**src/rtl/uart_tx.sv**
```systemverilog
// Serial transmitter: one 32-bit word out as four UART frames, most significant byte first.
// Define UART_TX_PARITY_EN to insert an even-parity bit after bit 7 of every byte.

module uart_tx #(
    parameter int FREQUENCY_IN_HZ = 50_000_000,
    parameter int BAUD            = 9600
) (
    input  logic        clk,
    input  logic        reset_n,
    input  logic        io_word_valid,
    input  logic [31:0] io_word,
    output logic        io_ready,
    output logic        io_tx,
    output logic        io_done
);

    localparam int CLKS_PER_BIT = FREQUENCY_IN_HZ / BAUD;
    localparam int CW           = (CLKS_PER_BIT > 1) ? $clog2(CLKS_PER_BIT) : 1;
    localparam logic [CW-1:0] BAUD_LAST = CW'(CLKS_PER_BIT - 1);

    typedef enum logic [2:0] {
        IDLE       = 3'd0,
        START      = 3'd1,
        DATA       = 3'd2,
        PARITY_BIT = 3'd3,
        STOP       = 3'd4
    } state_t;

    state_t          state_q;
    logic [CW-1:0]   baud_q;
    logic [CW-1:0]   baud_d;
    logic [2:0]      bit_q;
    logic [1:0]      byte_q;
    logic [31:0]     word_q;
    logic            tx_q;
    logic            ready_q;
    logic            done_q;
    logic            bitEnd;
    logic [7:0]      curByte;

    // The byte on the wire always sits in the top of the word register; later bytes shift up.
    always_comb begin
        bitEnd  = (baud_q == BAUD_LAST);
        baud_d  = bitEnd ? '0 : baud_q + CW'(1);
        curByte = word_q[31:24];
    end

    always_ff @(posedge clk or negedge reset_n) begin
        if (!reset_n) begin
            state_q <= IDLE;
            baud_q  <= '0;
            bit_q   <= '0;
            byte_q  <= '0;
            word_q  <= '0;
            tx_q    <= 1'b1;
            ready_q <= 1'b1;
            done_q  <= 1'b0;
        end else begin
            done_q <= 1'b0;
            case (state_q)
                IDLE: begin
                    baud_q <= '0;
                    bit_q  <= '0;
                    byte_q <= '0;
                    tx_q   <= 1'b1;
                    if (io_word_valid && ready_q) begin
                        word_q  <= io_word;
                        state_q <= START;
                        tx_q    <= 1'b0;
                        ready_q <= 1'b0;
                    end
                end

                START: begin
                    baud_q <= baud_d;
                    if (bitEnd) begin
                        state_q <= DATA;
                        bit_q   <= '0;
                        tx_q    <= curByte[0];
                    end
                end

                DATA: begin
                    baud_q <= baud_d;
                    if (bitEnd) begin
                        if (bit_q == 3'd7) begin
`ifdef UART_TX_PARITY_EN
                            state_q <= PARITY_BIT;
                            tx_q    <= ^curByte;
`else
                            state_q <= STOP;
                            tx_q    <= 1'b1;
`endif
                        end else begin
                            bit_q <= bit_q + 3'd1;
                            tx_q  <= curByte[bit_q + 3'd1];
                        end
                    end
                end

`ifdef UART_TX_PARITY_EN
                PARITY_BIT: begin
                    baud_q <= baud_d;
                    if (bitEnd) begin
                        state_q <= STOP;
                        tx_q    <= 1'b1;
                    end
                end
`endif

                STOP: begin
                    baud_q <= baud_d;
                    bit_q  <= '0;
                    if (bitEnd) begin
                        if (byte_q == 2'd3) begin
                            // Ready and done rise together so a new word can follow immediately.
                            state_q <= IDLE;
                            byte_q  <= '0;
                            ready_q <= 1'b1;
                            done_q  <= 1'b1;
                            tx_q    <= 1'b1;
                        end else begin
                            state_q <= START;
                            byte_q  <= byte_q + 2'd1;
                            word_q  <= word_q << 8;
                            tx_q    <= 1'b0;
                        end
                    end
                end

                default: begin
                    state_q <= IDLE;
                    baud_q  <= '0;
                    bit_q   <= '0;
                    byte_q  <= '0;
                    tx_q    <= 1'b1;
                    ready_q <= 1'b1;
                end
            endcase
        end
    end

    assign io_tx    = tx_q;
    assign io_ready = ready_q;
    assign io_done  = done_q;

endmodule

```
**config.mk**
```make
export PLATFORM = asap7
export DESIGN_NAME = uart_tx
export DESIGN_NICKNAME = d
export VERILOG_FILES = /design/src/rtl/uart_tx.sv
export SDC_FILE = /design/constraint.sdc
export NUM_CORES = 1
export LEC_CHECK = 0
export CAP_MARGIN = 30
export CORE_MARGIN = 2
export CORE_UTILIZATION = 36
export CORNER = BC
export DETAILED_ROUTE_END_ITERATION = 10
export DONT_BUFFER_PORTS = 1
export GPL_ROUTABILITY_DRIVEN = 0
export PLACE_DENSITY_LB_ADDON = 0.1
export SYNTH_ARGS = -nofsm -noshare
export SYNTH_HDL_FRONTEND = slang
export SYNTH_SLANG_ARGS = --single-unit
```
**constraint.sdc**
```tcl
# times in ps, capacitances in fF
create_clock -name clk -period 400 [get_ports clk]
set_clock_uncertainty 20 [all_clocks]
set_input_delay 80 -clock clk [delete_from_list [all_inputs] [get_ports clk]]
set_output_delay 80 -clock clk [all_outputs]
set_load 5 [all_outputs]
```
==> flow_results.xml, run 1 <==
<?xml version="1.0" encoding="UTF-8"?>
<metrics>
  <group name="synth">
    <metric name="synth_top_area_share" unit="%">46.7</metric>
    <metric name="synth_cell_type_count" unit="">35</metric>
    <metric name="postSynth.asyncResetShare" unit="%">100</metric>
    <metric name="ys_ff_latch" unit="">56</metric>
    <metric name="synthDominantAreaCellType" unit="">DFFASRHQNx1</metric>
    <metric name="synth_area" unit="um2">45.5</metric>
    <metric name="syn_area_per_cell" unit="um2">0.146</metric>
    <metric name="synth_cells" unit="">311</metric>
    <metric name="synth-seq-area-share" unit="%">46.7</metric>
    <metric name="synth.area.top_cells" unit="">DFFASRHQNx1, AO21x1, AOI21x1, OA21x2, NOR2x1</metric>
    <metric name="dominantRegCellSynth" unit="">DFFASRHQNx1</metric>
    <metric name="ys_warn_count" unit="">1</metric>
  </group>
  <group name="finish">
    <metric name="final_cell_mix" unit="">DFFASRHQNx1, TIEHIx1, AO21x1</metric>
    <metric name="layout.nets" unit="">396</metric>
    <metric name="num_antenna_cells" unit="">0</metric>
    <metric name="multi_input_combinational_cell_area" unit="um2">21.7</metric>
    <metric name="post_route_cells_drive_above_1_share" unit="%">20.7</metric>
    <metric name="ff_latch_area" unit="um2">21.2</metric>
    <metric name="num-fill-cells" unit="">677</metric>
    <metric name="synthToLayoutAreaGrowth" unit="%">10.6</metric>
  </group>
  <group name="pwr">
    <metric name="power.static_leakage" unit="nW">23.2</metric>
    <metric name="power.net_switching" unit="uW">85.4</metric>
    <metric name="swShare" unit="%">28.9</metric>
    <metric name="highest_ir_drop_seen_on_vdd" unit="mV">2.63</metric>
    <metric name="cellInternalPower" unit="uW">210</metric>
    <metric name="power" unit="uW">296</metric>
    <metric name="pwr-share-comb" unit="%">9.7</metric>
    <metric name="sequentialPowerShare" unit="%">49.5</metric>
    <metric name="power_per_cell_area" unit="nW/um2">5880</metric>
    <metric name="share_clk_of_total_power" unit="%">40.8</metric>
  </group>
  <group name="timing">
    <metric name="tns" unit="ps">0</metric>
    <metric name="finalCritPeriodShare" unit="%">72.7</metric>
    <metric name="timing.slew.headroom" unit="%">40.8</metric>
    <metric name="drv_slew" unit="">0</metric>
    <metric name="grt_setup_unrepaired" unit="">false</metric>
    <metric name="timing_hold_violations_final" unit="">0</metric>
    <metric name="fmax" unit="MHz">3440</metric>
    <metric name="min_period" unit="ps">291</metric>
    <metric name="worst-slew-pin-transition" unit="ps">189</metric>
    <metric name="final_setup_violations" unit="">0</metric>
  </group>
  <group name="clocking">
    <metric name="tritoncts" unit="">built</metric>
    <metric name="htreeDepth" unit="">2</metric>
    <metric name="deepest_clock_path_buffer_count" unit="">2</metric>
    <metric name="clkSlewWorstSetupHoldPaths" unit="ps">23</metric>
    <metric name="clock-sinks" unit="">56</metric>
    <metric name="worstSkewPairLatency" unit="ps">45</metric>
    <metric name="cts_made_buffers" unit="">5</metric>
    <metric name="postCtsSetupBuffers" unit="">0</metric>
    <metric name="clk_root_buffer_cell" unit="">BUFx4</metric>
  </group>
  <group name="critical_path">
    <metric name="crit_type" unit="">reg -&gt; reg</metric>
    <metric name="timing.critical_path.arrival" unit="ps">305</metric>
    <metric name="startpoint_type" unit="">flip-flop</metric>
    <metric name="worst_ep_required_time" unit="ps">415</metric>
    <metric name="reg2reg_depth" unit="">6</metric>
    <metric name="path_max_fanout" unit="">26</metric>
    <metric name="worst_setup_path_end_kind" unit="">flip-flop</metric>
  </group>
  <group name="global_route">
    <metric name="grt_overflow" unit="">0</metric>
    <metric name="grt_first_pass_wirelength" unit="um">1480</metric>
    <metric name="grt_pass1_vias" unit="">2703</metric>
    <metric name="gr-usage-all-layers" unit="%">5.05</metric>
    <metric name="grt_start_max_net_pins" unit="">56</metric>
  </group>
  <group name="die">
    <metric name="placementRows" unit="">41</metric>
    <metric name="fp.coreArea" unit="um2">124</metric>
    <metric name="die_height" unit="um">15.2</metric>
    <metric name="die_area" unit="um2">232</metric>
    <metric name="floorplan.die.width" unit="um">15.2</metric>
    <metric name="floorplan.io_pins" unit="">38</metric>
    <metric name="initial_core_util" unit="%">36.7</metric>
  </group>
  <group name="route">
    <metric name="post-route-drc-count" unit="">0</metric>
    <metric name="wirelength" unit="um">941</metric>
    <metric name="routed-via-count" unit="">2994</metric>
    <metric name="drt_iter0_markers" unit="">104</metric>
    <metric name="drtPass1Iterations" unit="">4</metric>
    <metric name="route.antenna.remaining_nets" unit="">0</metric>
    <metric name="per_cell_via_count_in_the_routed_design" unit="">6.74</metric>
    <metric name="routed_wire_length_per_instance" unit="um">2.12</metric>
  </group>
  <group name="worst_hold_path">
    <metric name="min-delay-path-class" unit="">in -&gt; async</metric>
  </group>
  <group name="placement">
    <metric name="number_of_input_and_output_port_buffers_inserted" unit="">0</metric>
    <metric name="hpwl" unit="um">675</metric>
  </group>
  <group name="outcome">
    <metric name="status" unit="">finished, final reports clean</metric>
  </group>
  <group name="job">
    <metric name="drv.max_cap_violation_count" unit="">0</metric>
  </group>
</metrics>
## timing repair
| item | in CTS | in global routing |
|---|---|---|
| hold endpoints to repair | 55 | 0 |
| gates resized for setup | 0 | 0 |
| hold buffers | 2 | 0 |
## flip-flops by register name, summed over array words and instances (netlist names)
register and count:
io_tx 1, bit_q 3, io_done 1, io_ready 1, word_q 32, state_q 3
byte_q 2, baud_q 13
## worst max-delay path: stages (launching register included)
cell and delay [ps]:
DFFASRHQNx1 66, NAND2x1 31, OR2x2 31, AOI21x1 10
BUFx3 31, NOR2x2 58, AO21x1 22
## routing by layer
| metal | global-route usage (%) | part of all wire [%] | routed length (um) | vias up |
|---|---|---|---|---|
| M7 | 0 | 0 | 0 | - |
| M6 | 0 | 0 | 0 | 0 |
| M5 | 1.84 | 5.1 | 48 | 0 |
| M4 | 1.96 | 8.3 | 78 | 32 |
| M3 | 8.82 | 43 | 404 | 120 |
| M2 | 12.3 | 44 | 410 | 1714 |
| M1 | - | - | - | 1128 |
## worst paths after layout
| path | startpoint | to | slack, ps |
|---|---|---|---|
| worst min register to register | io_tx$_DFFE_PN1P_ | io_tx$_DFFE_PN1P_ | 19 |
| worst min-delay path | reset_n | io_ready$_DFFE_PN1P_ | 5 |
| worst max register to register | state_q[0]$_DFFE_PN0P_ | state_q[0]$_DFFE_PN0P_ | 109 |
| worst max-delay path | state_q[0]$_DFFE_PN0P_ | state_q[0]$_DFFE_PN0P_ | 109 |
| min in group clk | io_word[0] | word_q[0]$_DFFE_PN0P_ | 15 |
| max in group asynchronous | reset_n | io_tx$_DFFE_PN1P_ | 242 |
## metrics by stage
step                setup slack (ps)  hold slack, ps  cell area [um2]  util, %  std cells
global placement                 118            19.0             49.2     39.7        434
global route                     100            4.86             50.3     40.6        444
detailed placement               115            19.5             49.2     39.7        434
finish                           109            5.42             50.3     40.6        444
CTS                              112            6.00             50.3     40.6        444
floorplan                        160            17.2             47.9        -        366
## Yosys cell counts (3+ instances only)
library cell and instances:
AND2x2 13, AND3x1 11, AND4x1 3, AND5x1 3, AO21x1 36, AO32x1 11, AOI21x1 27, BUFx2 14
DFFASRHQNx1 56, INVx1 24, NAND2x1 14, NOR2x1 29, OA211x2 3, OA21x2 27, OAI21x1 4, OR2x2 4
OR3x1 3, OR3x4 3, XOR2x2 3
## cells by family after synthesis
logic type	after synthesis	synth area share [%]
AOI/OAI and AO/OA	115	27.1
and+or+nand+nor	93	19.3
DFF	56	46.7
buffers and inverters	42	5.45
xor gates and xnor gates	3	1.06
adders and majority gates	1	0.289
other	1	0.0962
## power groups by stage
stage	sequential (mW)	combinational, mW	clock [mW]
4_1_cts	0.146	0.0290	0.123
6_report	0.146	0.0288	0.121
3_5_place_dp	0.151	0.0241	0
3_3_place_gp	0.151	0.0241	0
2_1_floorplan	0.150	0.0232	0
5_1_grt	0.147	0.0309	0.130
## area by class of cell
type | count | share of cell area (%)
Multi-Input combinational cell | 212 | 43.2
Sequential cell | 56 | 42.2
Tie cell | 56 | 4.87
Tap cell | 82 | 4.76
Inverter | 24 | 2.09
Clock buffer | 7 | 1.71
Timing Repair Buffer | 6 | 0.986
Clock inverter | 1 | 0.145
Power figures use the tool's default switching activity.
==> inputs of run 2 (changes only) <==
Settings changed: ABC_AREA from default to 1.
Clock period 400 ps to 305 ps, I/O delays scaled along.
==> run 2 against run 1 <==
Against the previous run:
- routed wire length rose by 2.4%
- fmax rose by 10%
- critical path depth rose by 1
- hold slack got worse by 2.5 ps
- register-to-register slack got worse by 68 ps
- largest power group is now combinational logic
- highest routed layer unchanged
- non-clock buffer count rose by 10
- critical endpoint is now word_q[6]$_DFFE_PN0P_
==> flow_results.xml, run 2 <==
<?xml version="1.0" encoding="UTF-8"?>
<metrics>
  <group name="global_route">
    <metric name="gr-usage-all-layers" unit="%">4.85</metric>
    <metric name="groute.layer.m4.usage" unit="%">2.34</metric>
    <metric name="grt_first_pass_wirelength" unit="um">1550</metric>
    <metric name="groute.layer.m3.usage" unit="%">8.36</metric>
    <metric name="grtUsagem2" unit="%">11.6</metric>
    <metric name="grt_pass1_vias" unit="">2985</metric>
    <metric name="grt_overflow" unit="">0</metric>
    <metric name="top_usage_layer" unit="">M2</metric>
    <metric name="grt_start_max_net_pins" unit="">57</metric>
  </group>
  <group name="clocking">
    <metric name="htreeDepth" unit="">2</metric>
    <metric name="cts_made_buffers" unit="">5</metric>
    <metric name="postCtsSetupBuffers" unit="">0</metric>
    <metric name="clkSlewWorstSetupHoldPaths" unit="ps">24</metric>
    <metric name="worstSkewPairLatency" unit="ps">46</metric>
    <metric name="clock-sinks" unit="">56</metric>
    <metric name="tritoncts" unit="">built</metric>
    <metric name="clk_root_buffer_cell" unit="">BUFx4</metric>
    <metric name="deepest_clock_path_buffer_count" unit="">2</metric>
  </group>
  <group name="finish">
    <metric name="final_cell_mix" unit="">NOR2x1, DFFASRHQNx1, TIEHIx1</metric>
    <metric name="post_route_cells_drive_above_1_share" unit="%">11.1</metric>
    <metric name="largest_reg_flops" unit="">32</metric>
    <metric name="final_common_cell" unit="">NOR2x1</metric>
    <metric name="instances_no_fill" unit="">520</metric>
    <metric name="num-fill-cells" unit="">710</metric>
    <metric name="multi_input_combinational_cell_area" unit="um2">26.7</metric>
    <metric name="register_with_the_highest_flop_count" unit="">word_q</metric>
    <metric name="num_antenna_cells" unit="">0</metric>
    <metric name="layout.nets" unit="">468</metric>
    <metric name="ff_latch_area" unit="um2">21.2</metric>
    <metric name="fin_util" unit="%">41.5</metric>
    <metric name="largest_registers" unit="">word_q (32), baud_q (13)</metric>
    <metric name="synthToLayoutAreaGrowth" unit="%">11.3</metric>
  </group>
  <group name="route">
    <metric name="per_cell_via_count_in_the_routed_design" unit="">6.24</metric>
    <metric name="routed_wire_length_per_instance" unit="um">1.85</metric>
    <metric name="routed-via-count" unit="">3245</metric>
    <metric name="route.antenna.remaining_nets" unit="">0</metric>
    <metric name="drtPass1Iterations" unit="">3</metric>
    <metric name="wirelength" unit="um">964</metric>
    <metric name="post-route-drc-count" unit="">0</metric>
    <metric name="drt_iter0_markers" unit="">69</metric>
  </group>
  <group name="die">
    <metric name="initial_core_util" unit="%">37.3</metric>
    <metric name="floorplan.io_pins" unit="">38</metric>
    <metric name="die_area" unit="um2">254</metric>
    <metric name="placementRows" unit="">43</metric>
    <metric name="die_height" unit="um">15.9</metric>
    <metric name="fp.coreArea" unit="um2">137</metric>
    <metric name="floorplan.die.width" unit="um">15.9</metric>
  </group>
  <group name="synth">
    <metric name="synth_cell_type_count" unit="">27</metric>
    <metric name="dominantRegCellSynth" unit="">DFFASRHQNx1</metric>
    <metric name="synthTopCellsByCount" unit="">NOR2x1, DFFASRHQNx1, OAI21x1, AO21x1, NAND2x1</metric>
    <metric name="syn_area_per_cell" unit="um2">0.137</metric>
    <metric name="synth_area" unit="um2">51.2</metric>
    <metric name="synth_top_area_share" unit="%">41.5</metric>
    <metric name="synth.area.top_cells" unit="">DFFASRHQNx1, OAI21x1, NOR2x1, AO21x1, NAND2x1</metric>
    <metric name="ys_warn_count" unit="">1</metric>
    <metric name="synth-seq-area-share" unit="%">41.5</metric>
    <metric name="postSynth.asyncResetShare" unit="%">100</metric>
    <metric name="synth_cells" unit="">373</metric>
    <metric name="synthDominantAreaCellType" unit="">DFFASRHQNx1</metric>
    <metric name="ys_ff_latch" unit="">56</metric>
    <metric name="synthMostInstantiatedCell" unit="">NOR2x1</metric>
  </group>
  <group name="critical_path">
    <metric name="worst_ep_required_time" unit="ps">319</metric>
    <metric name="worst_setup_path_end_kind" unit="">flip-flop</metric>
    <metric name="slowest_delay" unit="ps">67</metric>
    <metric name="timing.critical_path.arrival" unit="ps">278</metric>
    <metric name="crit_type" unit="">reg -&gt; reg</metric>
    <metric name="regToRegStartpoint" unit="">state_q[0]$_DFFE_PN0P_</metric>
    <metric name="slowest_stage" unit="">DFFASRHQNx1</metric>
    <metric name="path_max_fanout" unit="">17</metric>
    <metric name="startpoint_type" unit="">flip-flop</metric>
    <metric name="reg2reg_depth" unit="">7</metric>
    <metric name="critical_path.cell_chain" unit="">NAND2x2 &gt; AOI211x1 &gt; NOR2x1 &gt; NAND2x1 &gt; BUFx3 &gt; INVx3 &gt; OAI21x1</metric>
    <metric name="startpoint" unit="">state_q[0]$_DFFE_PN0P_</metric>
  </group>
  <group name="timing">
    <metric name="fmax" unit="MHz">3790</metric>
    <metric name="final.hold.worst_slack" unit="ps">2.88</metric>
    <metric name="timing_hold_violations_final" unit="">0</metric>
    <metric name="grt_setup_unrepaired" unit="">false</metric>
    <metric name="min_period" unit="ps">264</metric>
    <metric name="final_setup_violations" unit="">0</metric>
    <metric name="tns" unit="ps">0</metric>
    <metric name="finalCritPeriodShare" unit="%">86.5</metric>
    <metric name="timing.slew.headroom" unit="%">38.0</metric>
    <metric name="worst-slew-pin-transition" unit="ps">198</metric>
    <metric name="drv_slew" unit="">0</metric>
  </group>
  <group name="worst_hold_path">
    <metric name="min-delay-path-class" unit="">in -&gt; reg</metric>
    <metric name="hold_path_startpoint" unit="">io_word[8]</metric>
    <metric name="hold_depth" unit="">3</metric>
  </group>
  <group name="pwr">
    <metric name="power.static_leakage" unit="nW">24.9</metric>
    <metric name="highest_ir_drop_seen_on_vdd" unit="mV">5.30</metric>
    <metric name="power_per_cell_area" unit="nW/um2">23600</metric>
  </group>
  <group name="job">
    <metric name="drv.max_cap_violation_count" unit="">0</metric>
  </group>
  <group name="placement">
    <metric name="number_of_input_and_output_port_buffers_inserted" unit="">0</metric>
    <metric name="place_inst" unit="">503</metric>
    <metric name="hpwl" unit="um">725</metric>
  </group>
  <group name="outcome">
    <metric name="status" unit="">finished, final reports clean</metric>
  </group>
</metrics>
[run 2: cell types whose count changed after synthesis, moves of 6 or more]
cell / before / now
NAND3x1: 1 / 10
AO32x1: 11 / 0
AOI21x1: 27 / 11
OA21x2: 27 / 2
INVx1: 24 / 30
NAND2x1: 14 / 44
AO21x1: 36 / 50
NOR2x1: 29 / 57
OAI21x1: 4 / 51
NOR3x1: 1 / 7
[run 2: routing by layer]
layer  wire length [um]  up-vias
M1                    -     1277
M2                  421     1850
M3                  421       90
M4                   69       28
M5                   52        0
M6                    0        0
M7                    0        -
[run 2: repair_timing]
action,in CTS,in global routing
hold endpoints to repair,64,0
resized for setup,0,0
hold buffers,9,0
[run 2: worst max-delay path, delay by kind of cell (launching register included)]
family / cells / cell delay, ps
AND/OR/NAND/NOR: 3 / 68
flip-flops: 1 / 67
AO/OA/AOI/OAI: 2 / 35
buffers and inverters: 2 / 56
[run 2: power breakdown]
group	internal [mW]	total, mW	switching (mW)
clock	0.0674	0.166	0.0991
sequential	0.385	0.454	0.0691
combinational	0.250	0.722	0.472
total	0.702	1.34	0.640
[run 2: worst paths after layout]
kind,to,slack (ps)
max,word_q[6]$_DFFE_PN0P_,41
min,word_q[8]$_DFFE_PN0P_,3
max reg2reg,word_q[6]$_DFFE_PN0P_,41
min reg2reg,word_q[2]$_DFFE_PN0P_,18
max in group asynchronous,io_ready$_DFFE_PN1P_,159
min in group asynchronous,baud_q[3]$_DFF_PN0_,29
[run 2: cells by family (layout without fill, tap and decap cells)]
kind of cell	after synthesis	in the layout	share of synthesized area (%)
buf+inv	54	60	6.32
simple gates	146	146	28.4
other cells	1	56	0.0854
flops	56	56	41.5
compound gates	115	115	23.4
xor+xnor	1	1	0.313
[run 2: cell type report]
class / instances / area share, %
multi-input cells: 262 / 46.9
flip-flops and latches: 56 / 37.3
well taps: 86 / 4.40
tie cells: 56 / 4.30
inverters: 36 / 2.94
repair buffers: 16 / 2.23
clock buffers: 6 / 1.31
clock inverters: 2 / 0.716
[run 2: through the flow]
| stage | power, mW | worst slack (ps) | instance area, um2 |
|---|---|---|---|
| floorplan | 1.13 | 87.9 | 53.6 |
| global placement | 1.18 | 43.4 | 55.2 |
| detailed placement | 1.18 | 41.4 | 55.2 |
| CTS | 1.36 | 38.2 | 57.0 |
| global route | 1.41 | 25.7 | 57.0 |
| finish | 1.34 | 41.1 | 57.0 |
==> inputs of run 3 (changes only) <==
Settings changed: CORE_UTILIZATION 36 to 55.
Clock period 305 ps to 300 ps, I/O delays scaled along.
==> run 3 against run 2 <==
Against the previous run:
- cell area rose by 1.3%
- non-clock buffer count rose by 24
- sequential share of layout area fell by 0.49 points
- clock power fell by 23%
- routed wire length fell by 5.9%
- hold slack improved by 0.26 ps
- largest power group unchanged
==> flow_results.xml, run 3 (same netlist as run 2, synthesis figures left out) <==
<?xml version="1.0" encoding="UTF-8"?>
<metrics>
  <group name="outcome">
    <metric name="status" unit="">finished, final reports clean</metric>
  </group>
  <group name="timing">
    <metric name="finalCritPeriodShare" unit="%">87.1</metric>
    <metric name="tns" unit="ps">0</metric>
    <metric name="final_setup_violations" unit="">0</metric>
    <metric name="min_period" unit="ps">261</metric>
    <metric name="timing_hold_violations_final" unit="">0</metric>
    <metric name="worst-slew-pin-transition" unit="ps">192</metric>
    <metric name="timing.slew.headroom" unit="%">39.9</metric>
    <metric name="drv_slew" unit="">0</metric>
    <metric name="grt_setup_unrepaired" unit="">false</metric>
    <metric name="fmax" unit="MHz">3830</metric>
  </group>
  <group name="route">
    <metric name="route.antenna.remaining_nets" unit="">0</metric>
    <metric name="wirelength" unit="um">907</metric>
    <metric name="per_cell_via_count_in_the_routed_design" unit="">6.32</metric>
    <metric name="routed_wire_length_per_instance" unit="um">1.72</metric>
    <metric name="routed-via-count" unit="">3336</metric>
    <metric name="post-route-drc-count" unit="">0</metric>
    <metric name="drtPass1Iterations" unit="">3</metric>
    <metric name="drt_iter0_markers" unit="">81</metric>
  </group>
  <group name="finish">
    <metric name="fin_util" unit="%">63.9</metric>
    <metric name="num_antenna_cells" unit="">0</metric>
    <metric name="synthToLayoutAreaGrowth" unit="%">12.8</metric>
    <metric name="num-fill-cells" unit="">501</metric>
    <metric name="largest_registers" unit="">word_q (32), baud_q (13)</metric>
    <metric name="register_with_the_highest_flop_count" unit="">word_q</metric>
    <metric name="largest_reg_flops" unit="">32</metric>
    <metric name="final_common_cell" unit="">NOR2x1</metric>
    <metric name="fin_area" unit="um2">57.7</metric>
    <metric name="instances_no_fill" unit="">528</metric>
    <metric name="post_route_cells_drive_above_1_share" unit="%">15.7</metric>
    <metric name="final_cell_mix" unit="">NOR2x1, DFFASRHQNx1, TIEHIx1</metric>
    <metric name="layout.nets" unit="">492</metric>
  </group>
  <group name="clocking">
    <metric name="postCtsSetupBuffers" unit="">0</metric>
    <metric name="quantity_of_hold_fixing_buffers_added_after_cts" unit="">9</metric>
    <metric name="clk_root_buffer_cell" unit="">BUFx2</metric>
    <metric name="worstSkewPairLatency" unit="ps">45</metric>
    <metric name="tritoncts" unit="">built</metric>
    <metric name="deepest_clock_path_buffer_count" unit="">2</metric>
    <metric name="post_cts_resize_count" unit="">0</metric>
    <metric name="clkSlewWorstSetupHoldPaths" unit="ps">38</metric>
    <metric name="cts_made_buffers" unit="">5</metric>
    <metric name="clock-sinks" unit="">56</metric>
    <metric name="htreeDepth" unit="">2</metric>
  </group>
  <group name="worst_hold_path">
    <metric name="timing.hold.worst_endpoint" unit="">word_q[31]$_DFFE_PN0P_</metric>
    <metric name="min-delay-path-class" unit="">in -&gt; reg</metric>
    <metric name="hold_path_startpoint" unit="">io_word[31]</metric>
    <metric name="hold_depth" unit="">3</metric>
  </group>
  <group name="critical_path">
    <metric name="regToRegStartpoint" unit="">state_q[0]$_DFFE_PN0P_</metric>
    <metric name="timing.critical_path.arrival" unit="ps">274</metric>
    <metric name="worst_setup_path_end_kind" unit="">flip-flop</metric>
    <metric name="startpoint_type" unit="">flip-flop</metric>
    <metric name="slowest_stage" unit="">DFFASRHQNx1</metric>
    <metric name="r2r_slack" unit="ps">39</metric>
    <metric name="family_of_cells_with_the_greatest_summed_delay_on_the_critical_path" unit="">flip-flops</metric>
    <metric name="crit_type" unit="">reg -&gt; reg</metric>
    <metric name="worstReg2RegEnd" unit="">word_q[6]$_DFFE_PN0P_</metric>
    <metric name="worst_ep_required_time" unit="ps">312</metric>
    <metric name="critical_path_buf_inv_count" unit="">2</metric>
    <metric name="reg2reg_depth" unit="">7</metric>
    <metric name="critical_path.cell_chain" unit="">NAND2x2 &gt; NOR2x2 &gt; OAI21x1 &gt; NAND2x1 &gt; BUFx3 &gt; INVx3 &gt; OAI21x1</metric>
    <metric name="slowest_delay" unit="ps">70</metric>
    <metric name="path_max_fanout" unit="">17</metric>
    <metric name="cpMostUsedCell" unit="">OAI21x1</metric>
  </group>
  <group name="die">
    <metric name="die_area" unit="um2">186</metric>
    <metric name="fp.coreArea" unit="um2">90.3</metric>
    <metric name="initial_core_util" unit="%">56.7</metric>
    <metric name="floorplan.io_pins" unit="">38</metric>
    <metric name="die_height" unit="um">13.6</metric>
    <metric name="placementRows" unit="">35</metric>
    <metric name="floorplan.die.width" unit="um">13.6</metric>
  </group>
  <group name="global_route">
    <metric name="grt_overflow" unit="">0</metric>
    <metric name="grt_start_max_net_pins" unit="">57</metric>
    <metric name="grt_pass1_vias" unit="">2947</metric>
    <metric name="grt_first_pass_wirelength" unit="um">1430</metric>
    <metric name="gr-usage-all-layers" unit="%">5.92</metric>
  </group>
  <group name="placement">
    <metric name="placedInstanceArea" unit="um2">54.7</metric>
    <metric name="number_of_input_and_output_port_buffers_inserted" unit="">0</metric>
    <metric name="hpwl" unit="um">679</metric>
    <metric name="place_inst" unit="">487</metric>
  </group>
  <group name="pwr">
    <metric name="highest_ir_drop_seen_on_vdd" unit="mV">6.12</metric>
    <metric name="power_per_cell_area" unit="nW/um2">23000</metric>
    <metric name="power.static_leakage" unit="nW">25.6</metric>
  </group>
  <group name="job">
    <metric name="drv.max_cap_violation_count" unit="">0</metric>
  </group>
</metrics>
[run 3: cell count changes in the layout (fill, tap and decap cells not counted)]
cell,change
BUFx12,-1
BUFx2,+29
BUFx4,-5
CKINVDCx5p33,-1
INVx3,+1
INVx5,+1
[run 3: layout make-up]
cell class / count / area (um2) / area share, %
multi-input cells: 262 / 26.7 / 46.2
inverters: 36 / 1.68 / 2.90
tie cells: 56 / 2.45 / 4.24
flip-flops and latches: 56 / 21.2 / 36.8
clock inverters: 3 / 0.262 / 0.455
clock buffers: 5 / 0.365 / 0.631
repair buffers: 40 / 3.02 / 5.23
well taps: 70 / 2.04 / 3.54
[run 3: layer usage]
layer | global-route usage [%] | routed length, um | vias to the layer above
M1 | - | - | 1324
M2 | 13.5 | 355 | 1832
M3 | 11.3 | 432 | 143
M4 | 2.08 | 70 | 35
M5 | 2.08 | 48 | 2
M6 | 0 | 0 | 0
M7 | 0 | 0 | -
[run 3: worst reg2reg max path, stage by stage, from the launching register on]
cell	delay [ps]
DFFASRHQNx1	70
NAND2x2	17
NOR2x2	33
OAI21x1	19
NAND2x1	14
BUFx3	33
INVx3	30
OAI21x1	15
[run 3: power by group]
| part | switching (mW) | leakage, nW | internal [mW] |
|---|---|---|---|
| sequential | 0.0754 | 6.16 | 0.391 |
| clock | 0.0957 | 0.413 | 0.0310 |
| combinational | 0.478 | 19.1 | 0.257 |
[run 3: per-stage QoR]
stage,total power [mW],hold WS (ps),worst slack (ps)
after floorplan,1.15,14.2,82.9
after global placement,1.19,17.9,50.9
after detailed placement,1.19,18.3,49.1
after CTS,1.33,0.265,42.5
after global routing,1.38,0.0223,32.6
final,1.33,3.14,38.6
[run 3: how the worst max path moves through the flow]
| stage | endpoint | cells past startpoint | slack (ps) | start |
|---|---|---|---|---|
| after floorplan | io_tx$_DFFE_PN1P_ | 8 | 83 | state_q[1]$_DFFE_PN0P_ |
| after global placement | word_q[3]$_DFFE_PN0P_ | 7 | 51 | state_q[0]$_DFFE_PN0P_ |
| after detailed placement | word_q[6]$_DFFE_PN0P_ | 7 | 49 | state_q[0]$_DFFE_PN0P_ |
| after CTS | word_q[6]$_DFFE_PN0P_ | 7 | 42 | state_q[0]$_DFFE_PN0P_ |
| after global routing | word_q[4]$_DFFE_PN0P_ | 7 | 33 | state_q[0]$_DFFE_PN0P_ |
| final | word_q[6]$_DFFE_PN0P_ | 7 | 39 | state_q[0]$_DFFE_PN0P_ |
